### src/rtl/mem_burst_reader.sv
// Burst read sequencer: issues len consecutive reads to a 1-cycle-latency memory
// and streams the returned words through a 2-entry FIFO on a valid/ready port.
module mem_burst_reader #(
  parameter int ADDR_WIDTH = 6,
  parameter int DATA_WIDTH = 32
) (
  input  logic                  clk,
  input  logic                  rst,
  input  logic                  start,
  input  logic [ADDR_WIDTH-1:0] base_addr,
  input  logic [ADDR_WIDTH:0]   len,
  output logic                  busy,
  output logic                  done,
  output logic                  mem_cen,
  output logic                  mem_wr_en,
  output logic [ADDR_WIDTH-1:0] mem_addr,
  input  logic [DATA_WIDTH-1:0] mem_rdata,
  output logic                  out_valid,
  input  logic                  out_ready,
  output logic [DATA_WIDTH-1:0] out_data
);

  typedef enum logic [1:0] {IDLE, READ, DRAIN} state_t;

  state_t                state, state_nx;
  logic [ADDR_WIDTH:0]   rem;
  logic                  inflight;
  logic [1:0]            count, count_nx;
  logic [DATA_WIDTH-1:0] tail;
  logic [2:0]            occ;
  logic                  pop, push, issue, finish, accept, empty_start;

  assign mem_wr_en = 1'b0;

  // mem_cen is decoded from registered state plus this cycle's pop so a slot
  // freed by the consumer can be reused immediately (1 word/cycle).
  always_comb begin
    pop         = out_valid & out_ready;
    push        = inflight;
    occ         = {1'b0, count} + {2'b0, inflight} - {2'b0, pop};
    issue       = (state == READ) && (occ <= 3'd1);
    mem_cen     = ~issue;
    finish      = (state == DRAIN) && pop && (count == 2'd1) && !inflight;
    accept      = (state == IDLE) && start && (len != '0);
    empty_start = (state == IDLE) && start && (len == '0);
    count_nx    = count + {1'b0, push} - {1'b0, pop};
  end

  always_comb begin
    state_nx = state;
    case (state)
      IDLE:    if (accept) state_nx = READ;
      READ:    if (issue && rem == 1) state_nx = DRAIN;
      DRAIN:   if (finish) state_nx = IDLE;
      default: state_nx = IDLE;
    endcase
  end

  always_ff @(posedge clk or posedge rst) begin
    if (rst) state <= IDLE;
    else     state <= state_nx;
  end

  always_ff @(posedge clk or posedge rst) begin
    if (rst) begin
      busy      <= 1'b0;
      done      <= 1'b0;
      mem_addr  <= '0;
      rem       <= '0;
      inflight  <= 1'b0;
      count     <= '0;
      out_valid <= 1'b0;
      out_data  <= '0;
      tail      <= '0;
    end else begin
      inflight <= issue;
      done     <= finish | empty_start;
      if (accept) begin
        mem_addr <= base_addr;
        rem      <= len;
        busy     <= 1'b1;
      end else if (issue) begin
        mem_addr <= mem_addr + 1'b1;
        rem      <= rem - 1'b1;
      end
      if (finish) busy <= 1'b0;

      // out_data is the FIFO head; tail holds the second entry.
      case ({push, pop})
        2'b10: begin
          if (count == 2'd0) out_data <= mem_rdata;
          else               tail     <= mem_rdata;
        end
        2'b01: out_data <= tail;
        2'b11: begin
          if (count == 2'd1) out_data <= mem_rdata;
          else begin
            out_data <= tail;
            tail     <= mem_rdata;
          end
        end
        default: ;
      endcase
      count     <= count_nx;
      out_valid <= (count_nx != 2'd0);
    end
  end

endmodule

### config.mk
export PLATFORM = ihp-sg13g2
export DESIGN_NAME = mem_burst_reader
export DESIGN_NICKNAME = d
export VERILOG_FILES = /design/src/rtl/mem_burst_reader.sv
export SDC_FILE = /design/constraint.sdc
export NUM_CORES = 1
export LEC_CHECK = 0
export ABC_AREA = 1
export BUFFER_PORTS_ARGS = -buffer_cell sg13g2_buf_2
export CAP_MARGIN = 20
export CORE_MARGIN = 20
export CORE_UTILIZATION = 45
export CTS_CLUSTER_SIZE = 7
export DETAILED_ROUTE_END_ITERATION = 8
export PLACE_DENSITY = 0.7
export SKIP_CTS_REPAIR_TIMING = 1
export SLEW_MARGIN = 20
export SYNTH_ARGS = -nofsm -noshare
export SYNTH_HDL_FRONTEND = slang
export SYNTH_SLANG_ARGS = --single-unit
### constraint.sdc
create_clock -name clk -period 2.1 [get_ports clk]
set_input_delay 0.105 -clock clk [delete_from_list [all_inputs] [get_ports clk]]
set_output_delay 0.105 -clock clk [all_outputs]
set_load 0.01 [all_outputs]
* Word level (Yosys, flattened, before mapping)
Cells that the tools add are included.
** Word-level totals
- Output and inout port bits :: 43
- Bits of input ports :: 49
- Logic and storage cells :: 70
- Flip-flop bits (word level) :: 85
** Cells by class
- Reduce and logical (&&, ||, !) cells :: 21
- $lt $le $gt $ge :: 1
- Bitwise operators :: 3
- Equal/unequal tests :: 13
- $add $sub $neg :: 6
- Multiplexer cells :: 16
** Operator list (number)
- 32-bit two-way mux :: 4
- 32-bit one-hot mux with 3 select lines :: 1
- 32-bit one-hot mux with 2 select lines :: 1
- 7-bit two-way mux :: 2
- 6-bit two-way mux :: 2
- 2-bit inequality test, second input constant :: 5
- 1-bit logical AND :: 8
- 2-bit nonzero test :: 4
- 7-bit by 1-bit == test with 1-bit output, second input constant :: 1
- 7-bit zero test :: 1
- 7-bit nonzero test :: 1
- 7-bit by 1-bit subtractor with 7-bit output, second input constant :: 1
- 6-bit by 1-bit adder with 6-bit output, second input constant :: 1
- 2-bit by 1-bit == test with 1-bit output, second input constant :: 3
- 2-bit == test, second input constant :: 3
- 2-bit two-way mux :: 3
- 2-bit one-hot mux with 3 select lines :: 1
- 3-bit AND reduction :: 2
- 2-bit zero test :: 2
- 2-bit by 1-bit adder with 3-bit output :: 1
- 3-bit by 1-bit <= comparator with 1-bit output, second input constant :: 1
- 3-bit nonzero test :: 1
- 3-bit by 1-bit subtractor with 3-bit output :: 1
- 2-bit by 1-bit adder with 2-bit output :: 1
- 8 further kinds :: 9

* Longest topological paths before layout
Gate-level depths: netlist (run 1).
- Word-level depth :: 7
- Gate-level depth with buffers :: 12
- Depth with buffers taken out :: 10

* Worst setup path after synthesis (run 1)
OpenSTA, ideal clock, no wires.
- Path kind :: reg-to-reg
- Start point :: register out_valid
- End point :: register mem_addr[0]
- Clock period less this slack :: 1.093 ns
- Stages on the path, launching flop included :: 12
- Path buffers :: 3
- Setup time :: 0.118 ns
- Required time :: 1.982 ns
- Slack :: 1.007 ns
- Arrival :: 0.975 ns
- Path through :: dfrbpq_1 > nand2_2 > buf_4 > nand2_2 > nand2_2 > nor2_2 > nand2_2 > nand3_1 > buf_2 > buf_4 > nand3_1 > nand2_2
** Between the ends
- Word-level cells in the longest chain between the ends :: 5
** RTL lines
- from (decl) :: RTL line 18 : output logic out_valid,
- from (signal assigned) :: RTL line 105 : out_valid <= (count_nx != 2'd0);
- 1-bit bitwise AND :: RTL line 38 : pop = out_valid & out_ready;
- 3-bit by 1-bit subtractor with 3-bit output :: RTL line 40 : occ = {1'b0, count} + {2'b0, inflight} - {2'b0, pop};
- 3-bit by 1-bit <= comparator with 1-bit output :: RTL line 41 : issue = (state == READ) && (occ <= 3'd1);
- 1-bit logical AND :: RTL line 41
- 2-bit nonzero test (no line)
- to (signal assigned) :: RTL line 79 : mem_addr <= base_addr;
- to (signal assigned) :: RTL line 83 : mem_addr <= mem_addr + 1'b1;
- to (decl) :: RTL line 16 : output logic [ADDR_WIDTH-1:0] mem_addr,
Every way passes these cells.
A chain may end at the register's enable or synchronous reset.

* Final worst setup path (run 1)
- Start point :: register out_valid
- End point :: output mem_cen
** Between the ends
- Word-level cells in the longest chain between the ends :: 5
** RTL lines
- 1-bit bitwise AND :: RTL line 38
- 3-bit by 1-bit subtractor with 3-bit output :: RTL line 40
- 3-bit by 1-bit <= comparator with 1-bit output :: RTL line 41
- 1-bit logical AND :: RTL line 41
- 1-bit inverter :: RTL line 42 : mem_cen = ~issue;
- to (decl) :: RTL line 14 : output logic mem_cen,
Every way passes these cells.

==> impl_metrics.tcl, run 1 <==
set metrics [dict create \
    num_tap_cells 0 \
    drt_wl_total_mm 15.2 \
    rrSetupSlack_ns 0.66 \
    io_pins 92 \
    rr_startpoint "out_valid" \
    critPathLaunchType "flip-flop" \
    fillers 863 \
    hold_slack_ns 0.0309 \
    drv_fanout 1 \
    hold_path.class "in2reg" \
    num_vias 3568 \
    fin_nets 650 \
    path_max_fanout 8 \
    failed_checks "max-fanout violations" \
    ant_nets 0 \
    critPathArrivalTime_ns 1.55 \
    ys_ff_latch 85 \
    cp_slowest_cell "dfrbpq_1" \
    syn_inst 435 \
    ff2ff_path_depth 7 \
    portBuffers 90 \
    cts.sinks 85 \
    dpl-instance-area_sq_mm 0.00843 \
    post-route-period-util_pct 78.8 \
    yosys_warnings 1 \
    leakagePower_nw 477 \
    clock_latency_ns 0.34 \
    path_cells "nand2_2 > nand2_2 > nand2_2 > nor2_2 > nand2_2 > nand3_1 > buf_1 > buf_1 > buf_2" \
    postLayoutCellArea_sq_mm 0.00942 \
    critPathBufInv 3 \
    cp.depth 9 \
    setup_violations 0 \
    pre_cts_slack_ns 0.675 \
    power_density_mw_per_mm2 718 \
    holdPathStages 5 \
    syn_to_final_growth_pct 26.0 \
    antenna_found_initial 0 \
    synthDistinctLibCells 26 \
    first_pass_iters 5 \
    cts.path.max_buffers 2 \
    dp_hpwl_mm 11.6 \
    skew_ns 0.00285 \
    max-cap-violations 0 \
    fin_ws_ns 0.446 \
    synth_area_per_cell_sq_um 17.2 \
    die_area_sq_mm 0.0285 \
    coreArea_sq_mm 0.0160 \
    critical_path_class "reg2out" \
    cp_data_required_time_ns 2.00 \
    numCtsBuffers 17 \
    cpPeakStageDelay_ns 0.22 \
    min_period_ns 1.65 \
    syn-num-nets 484 \
    grt_pass1_vias 3696 \
    path_common_cell "nand2_2" \
    gp_congestion 0.523 \
    synth_area_sq_mm 0.00747 \
    grt.overflow.total 0 \
    rsz0062_at_grt "no" \
    worstReg2RegEnd "tail[31]" \
    holdCritStartpoint "base_addr[1]" \
    min_to "mem_addr[1]" \
    wl_per_cell_microns 25.0 \
    diodes 0 \
    layout.area.seq_sq_mm 0.00416 \
    timing.final.hold_violations 0 \
    cp_top_family "buffers and inverters" \
    start_util_pct 46.6 \
    peakVddDrop_mv 8.02 \
    crit_start "out_valid" \
    multi_input_area_sq_mm 0.00290 \
    grt_pass1_wl_mm 23.8 \
    grtUsageTotal_pct 7.23 \
    wl_metal3_mm 7.10 \
    die_w_microns 169 \
    yosysSeqAreaShare_pct 55.7 \
    cts_tree "done" \
    cts_root_buf "buf_4" \
    drive_gt1_share_pct 22.6 \
    finalPower_mw 6.77 \
    ctsHtreeMaxLevel 4 \
    die_h_microns 169 \
    wl_metal2_mm 7.87 \
    grt_max_degree 17 \
    max_freq_mhz 604 \
    max_slew.worst_pin.slew_ns 0.253 \
    totalNegativeSetupSlack_ns 0 \
    relSlewSlack_pct 89.9 \
    via_per_inst 5.85 \
    detailroute.wirelength.metal4_microns 264 \
    row_count 33 \
    crit_path_end_kind "output pin" \
    first_iter_violations 162 \
    drc_errors 0 \
    status "finished with violations" \
    clkTransAtPathRegs_ns 0.04 \
    drv_slew 0 \
]
[state kept, by name (all words and copies together), names as in the netlist]
| name | count |
|---|---|
| state | 2 |
| busy | 1 |
| rem | 7 |
| out_valid | 1 |
| out_data | 32 |
| inflight | 1 |
| mem_addr | 6 |
| done | 1 |
| count | 2 |
| tail | 32 |
[cell type report]
cell class | count | share of cell area (%)
Sequential cell | 85 | 44.2
Clock buffer | 17 | 4.16
Inverter | 29 | 1.70
Multi-Input combinational cell | 293 | 30.8
Clock inverter | 11 | 0.636
Timing Repair Buffer | 174 | 18.4
Tie cell | 1 | 0.0771
[where the power goes]
group          switching, mW  total [mW]  internal, mW
combinational           1.15        2.18          1.03
sequential             0.299        3.56          3.26
clock                  0.432        1.02         0.590
[how the worst max path moves through the flow]
stage | to | slack (ns)
6_report | mem_cen | 0.45
5_1_grt | mem_cen | 0.31
4_1_cts | mem_cen | 0.44
3_5_place_dp | tail[31] | 0.67
3_3_place_gp | out_data[9] | 0.71
2_1_floorplan | busy | 0.32
[metal layers]
metal | track usage, % | vias up | part of all wire (%)
Metal3 | 12.1 | 61 | 47
Metal2 | 17.5 | 1637 | 52
Metal1 | - | 1870 | -
Metal5 | 0 | - | 0
Metal4 | 0 | 0 | 1.7
[worst reg2reg max path, delay by kind of cell, from the launching register on]
| kind | cells | stage delay [ns] |
|---|---|---|
| flops | 1 | 0.22 |
| mux | 1 | 0.20 |
| buf+inv | 2 | 0.43 |
| compound gates | 1 | 0.19 |
| simple gates | 3 | 0.27 |
[cells in the final DEF, fill, tap and decap left out, types with 2 or more instances in the layout]
cell type,instances
o21ai_1,17
a22oi_1,32
a21oi_1,34
nand2_1,62
nand2b_1,4
buf_1,49
dfrbpq_1,85
mux2_1,32
buf_2,92
nor2_1,41
nand4_1,3
inv_1,39
nand2_2,26
nor3_1,2
nor2b_1,3
buf_8,16
nand3_1,28
dlygate4sd3_1,33
xnor2_1,4
[through the flow]
step	util, %	cells
2_1_floorplan	-	435
3_3_place_gp	52.5	549
3_5_place_dp	52.5	549
4_1_cts	55.3	577
5_1_grt	58.7	610
6_report	58.7	610
[cells in the mapped netlist]
cell / instances / area share [%]
dfrbpq_1: 85 / 56
nand2_1: 62 / 6.0
nor2_1: 41 / 4.0
a21oi_1: 34 / 4.1
a22oi_1: 32 / 4.6
mux2_1: 32 / 7.8
inv_1: 28 / 2.0
nand3_1: 28 / 3.4
nand2_2: 26 / 3.8
buf_1: 19 / 1.8
o21ai_1: 17 / 2.1
buf_2: 5 / 0.61
nand2b_1: 4 / 0.49
xnor2_1: 4 / 0.78
nand4_1: 3 / 0.44
nor2b_1: 3 / 0.36
buf_4: 2 / 0.39
nor3_1: 2 / 0.24
a21oi_2: 1 / 0.19
and2_1: 1 / 0.12
buf_8: 1 / 0.32
inv_2: 1 / 0.097
nand3b_1: 1 / 0.17
nor2_2: 1 / 0.15
or2_1: 1 / 0.12
tielo: 1 / 0.097
[logic make-up after synthesis]
logic type / share of synthesized area [%]
AO/OA/AOI/OAI: 11.0
XOR/XNOR: 0.777
buffers and inverters: 5.29
flip-flops: 55.7
multiplexers: 7.77
other: 0.0972
AND/OR/NAND/NOR: 19.3
Power figures use the tool's default switching activity.
==> run 2, diff against run 1 <==
clock period = 1.7 ns   (was 2.1 ns; I/O delays follow)
==> run 2 against run 1 <==
- the flow still finishes with violations (max-fanout violations)
- sequential share of layout area is 0.53 points lower
- power is 23% higher
- critical path depth stayed put
- design area is 1.2% higher
- sequential power is 24% higher
- worst setup slack worse by 0.27 ns
- clock skew is 0.0017 ns higher
- non-clock buffer count is 6 higher
- largest cell class unchanged
- cell count is 0.98% higher
==> impl_metrics.tcl, run 2 (synthesized netlist as in run 1, its figures left out) <==
set metrics [dict create \
    wl_metal3_mm 6.80 \
    drt_wl_total_mm 15.3 \
    finalPower_mw 8.35 \
    grt_pass1_vias 3639 \
    relSlewSlack_pct 89.8 \
    cts_root_buf "buf_4" \
    first_iter_violations 173 \
    wl_metal2_mm 8.07 \
    drv_slew 0 \
    start_util_pct 46.6 \
    post-route-period-util_pct 89.5 \
    first_pass_iters 4 \
    via_per_inst 5.79 \
    multi_input_area_sq_mm 0.00290 \
    drc_errors 0 \
    ctsHtreeMaxLevel 4 \
    grt_max_degree 17 \
    drive_gt1_share_pct 23.1 \
    failed_checks "max-fanout violations" \
    max_slew.worst_pin.slew_ns 0.256 \
    fin_nets 656 \
    grt.overflow.total 0 \
    layout_common_cells "buf_2, dfrbpq_1, nand2_1" \
    cp_data_required_time_ns 1.62 \
    grt_pass1_wl_mm 23.3 \
    clock_latency_ns 0.33 \
    portBuffers 90 \
    rsz0062_at_grt "no" \
    peakVddDrop_mv 8.86 \
    num_vias 3567 \
    io_pins 92 \
    timing.final.hold_violations 0 \
    die_h_microns 169 \
    setup_violations 0 \
    row_count 33 \
    num_tap_cells 0 \
    leakagePower_nw 476 \
    min_period_ns 1.52 \
    final_common_cell "buf_2" \
    path_max_fanout 8 \
    grtUsageTotal_pct 7.18 \
    wl_per_cell_microns 24.8 \
    skew_ns 0.00453 \
    hold_path.class "in2reg" \
    gp_congestion 0.531 \
    cts.path.max_buffers 2 \
    crit_path_end_kind "output pin" \
    coreArea_sq_mm 0.0160 \
    antenna_found_initial 0 \
    ant_nets 0 \
    syn_to_final_growth_pct 27.6 \
    critical_path_class "reg2out" \
    max-cap-violations 0 \
    die_area_sq_mm 0.0285 \
    layout.area.seq_sq_mm 0.00416 \
    numCtsBuffers 17 \
    die_w_microns 169 \
    drv_fanout 1 \
    power_density_mw_per_mm2 876 \
    fillers 839 \
    diodes 0 \
    top_regs "out_data x32, tail x32, rem x7" \
    status "finished with violations" \
    cts.sinks 85 \
    clkTransAtPathRegs_ns 0.04 \
    critPathArrivalTime_ns 1.44 \
    dp_hpwl_mm 11.7 \
    totalNegativeSetupSlack_ns 0 \
    cts_tree "done" \
    detailroute.wirelength.metal4_microns 380 \
    critPathLaunchType "flip-flop" \
    max_freq_mhz 657 \
    hold_slack_ns 0.0134 \
]
## run 2: through the flow
stage | area, sq um | std cells | worst slack (ns) | utilization, %
2_1_floorplan | 7470 | 435 | 0.607 | -
3_3_place_gp | 8420 | 548 | 0.368 | 52.5
3_5_place_dp | 8420 | 548 | 0.307 | 52.5
4_1_cts | 8870 | 576 | 0.0202 | 55.3
5_1_grt | 9530 | 616 | 0.0116 | 59.4
6_report | 9530 | 616 | 0.179 | 59.4
## run 2: metal layers
metal   GRT usage [%]  up-vias  share of wire [%]
Metal2           17.7     1621                 53
Metal4              0        0                2.5
Metal1              -     1884                  -
Metal5              0        -                  0
Metal3           11.7       62                 45
## run 2: critical path, cell delays in order, from the launching register on
cell	delay [ns]
dfrbpq_1	0.22
nand2_2	0.12
nand2_2	0.06
nand2_2	0.07
nor2_2	0.09
nand2_2	0.08
nand3_1	0.07
buf_2	0.14
buf_2	0.15
buf_2	0.11
## run 2: worst paths after layout
path	startpoint	end	slack (ns)	cells after the start
worst max-delay path	out_valid	mem_cen	0.18	9
worst min-delay path	base_addr[3]	mem_addr[3]	0.01	5
worst max register to register	out_valid	out_data[23]	0.27	7
worst min register to register	busy	busy	0.30	2
max in group asynchronous	rst	out_data[11]	0.78	5
min in group asynchronous	rst	out_data[30]	0.38	3
## run 2: cell type report
type                    count  area share [%]
clock inverters            11           0.628
multi-input cells         293            30.5
flip-flops and latches     85            43.7
clock buffers              17            4.11
repair buffers            180            19.3
tie cells                   1          0.0761
inverters                  29            1.69
## run 2: power by group
part	switching [mW]	internal [mW]
sequential	0.365	4.03
clock	0.514	0.729
combinational	1.43	1.28
==> run 3, diff against run 2 <==
--- a/constraint.sdc
+++ b/constraint.sdc
@@ -3,2 +3,2 @@
 set_output_delay 0.085 -clock clk [all_outputs]
-set_load 0.01 [all_outputs]
+set_load 0.1 [all_outputs]
==> run 3 against run 2 <==
- the flow still finishes with violations (max-fanout violations)
- core utilization is 0.36 points lower
- clock skew is 0.00079 ns higher
- global-route usage hardly changed
- cell count is 0.49% lower
- die area stayed put
- first-iteration DRC count is 8.1% higher
- critical path type unchanged
- critical endpoint unchanged
- largest power group unchanged
- highest routed layer is now Metal5
==> impl_metrics.tcl, run 3 (synthesized netlist as in run 1, its figures left out) <==
set metrics [dict create \
    row_count 33 \
    first_iter_violations 187 \
    cp_data_required_time_ns 1.62 \
    max_freq_mhz 640 \
    first_pass_iters 4 \
    hold_path.class "in2reg" \
    cp_slowest_cell "dfrbpq_1" \
    drv_slew 0 \
    final_common_cell "buf_2" \
    internal-power_mw 6.08 \
    rrSetupSlack_ns 0.40 \
    cpPeakStageDelay_ns 0.22 \
    leakagePower_nw 478 \
    p_sw_mw 3.78 \
    status "finished with violations" \
    totalNegativeSetupSlack_ns 0 \
    top_regs "out_data x32, tail x32, rem x7" \
    drive_gt1_share_pct 23.0 \
    cp.depth 9 \
    drt_wl_total_mm 15.3 \
    num_vias 3584 \
    clkTransAtPathRegs_ns 0.03 \
    num_tap_cells 0 \
    cts.path.max_buffers 2 \
    worstReg2RegEnd "tail[7]" \
    peakVddDrop_mv 12.2 \
    path_cells "nand2_2 > inv_1 > nand3_1 > nand2_1 > nand2_1 > nand3_1 > buf_4 > buf_1 > buf_4" \
    power_frac_seq_pct 44.7 \
    start_util_pct 46.6 \
    utilization_pct 59.0 \
    die_w_microns 169 \
    wl_metal3_mm 6.94 \
    wl_metal2_mm 8.11 \
    grt_pass1_wl_mm 23.5 \
    drc_errors 0 \
    min_period_ns 1.56 \
    gp_congestion 0.529 \
    highest_layer "Metal5" \
    grt.overflow.total 0 \
    diodes 0 \
    syn_to_final_growth_pct 26.8 \
    skew_ns 0.00532 \
    critical_path_class "reg2out" \
    ant_nets 0 \
    die_area_sq_mm 0.0285 \
    layout_common_cells "buf_2, dfrbpq_1, nand2_1" \
    hold_slack_ns 0.00990 \
    ff2ff_path_depth 6 \
    crit_end "mem_cen" \
    ctsHtreeMaxLevel 4 \
    clock_latency_ns 0.34 \
    power.share.combinational_pct 42.6 \
    critPathBufInv 4 \
    rr_startpoint "out_valid" \
    io_pins 92 \
    max-cap-violations 0 \
    die_h_microns 169 \
    grt_max_degree 17 \
    power_density_mw_per_mm2 1040 \
    crit_start "out_valid" \
    post-route-period-util_pct 91.9 \
    antenna_found_initial 0 \
    failed_checks "max-fanout violations" \
    grt_pass1_vias 3677 \
    timing.final.hold_violations 0 \
    via_per_inst 5.85 \
    relSlewSlack_pct 90.5 \
    sw_frac_of_total_pct 38.4 \
    critPathLaunchType "flip-flop" \
    dp_hpwl_mm 11.7 \
    fin_nets 653 \
    portBuffers 90 \
    wl_per_cell_microns 24.9 \
    cts_tree "done" \
    grtUsageTotal_pct 7.23 \
    setup_violations 0 \
    coreArea_sq_mm 0.0160 \
    rsz0062_at_grt "no" \
    detailroute.wirelength.metal4_microns 200 \
    cp_top_family "buffers and inverters" \
    cts.sinks 85 \
    cts_root_buf "buf_4" \
    clockPowerShare_pct 12.7 \
    critPathArrivalTime_ns 1.48 \
    max_slew.worst_pin.slew_ns 0.239 \
    crit_path_end_kind "output pin" \
    path_max_fanout 8 \
    drv_fanout 1 \
    numCtsBuffers 17 \
]
## run 3: worst min-delay path by stage
stage                  startpoint           end  slack [ns]  depth (start not counted)
finish               base_addr[0]   mem_addr[0]        0.01                          5
global route         base_addr[0]   mem_addr[0]      0.0003                          5
CTS                  mem_rdata[8]   out_data[8]       -0.08                          3
detailed placement   mem_rdata[8]   out_data[8]        0.27                          3
global placement     mem_rdata[8]   out_data[8]        0.27                          3
floorplan           mem_rdata[30]  out_data[30]        0.20                          2
## run 3: layout make-up
cell class / instances / area, sq um
clock buffer: 17 / 392
multi-input combinational: 293 / 2900
inverter: 29 / 161
tie: 1 / 7.26
fill: 841 / 6570
timing repair buffer: 177 / 1780
sequential: 85 / 4160
clock inverter: 11 / 59.9
## run 3: per-stage QoR
step	instance area (sq um)	power, mW	instances	worst slack (ns)
4_1_cts	8870	9.81	576	0.0564
3_5_place_dp	8420	8.54	548	0.392
6_report	9470	9.86	613	0.137
3_3_place_gp	8420	8.46	548	0.454
5_1_grt	9470	10.3	613	0.00787
2_1_floorplan	7470	7.68	435	0.181
## run 3: worst min-delay path, stage by stage
cell and delay, ns:
buf_2 0.06, nand2_1 0.03, o21ai_1 0.06, nand2_2 0.04, nand2_2 0.04
## run 3: layer usage
| layer | up-vias | GRT usage (%) |
|---|---|---|
| Metal5 | - | 0 |
| Metal4 | 2 | 0.0482 |
| Metal3 | 49 | 11.9 |
| Metal2 | 1649 | 17.6 |
| Metal1 | 1884 | - |
## run 3: power by group through the flow
stage / logic [mW] / registers (mW) / clock network, mW
detailed placement: 4.11 / 4.42 / 0
global placement: 4.06 / 4.40 / 0
floorplan: 1.86 / 5.82 / 0
CTS: 4.14 / 4.40 / 1.27
global route: 4.51 / 4.48 / 1.36
finish: 4.21 / 4.40 / 1.25
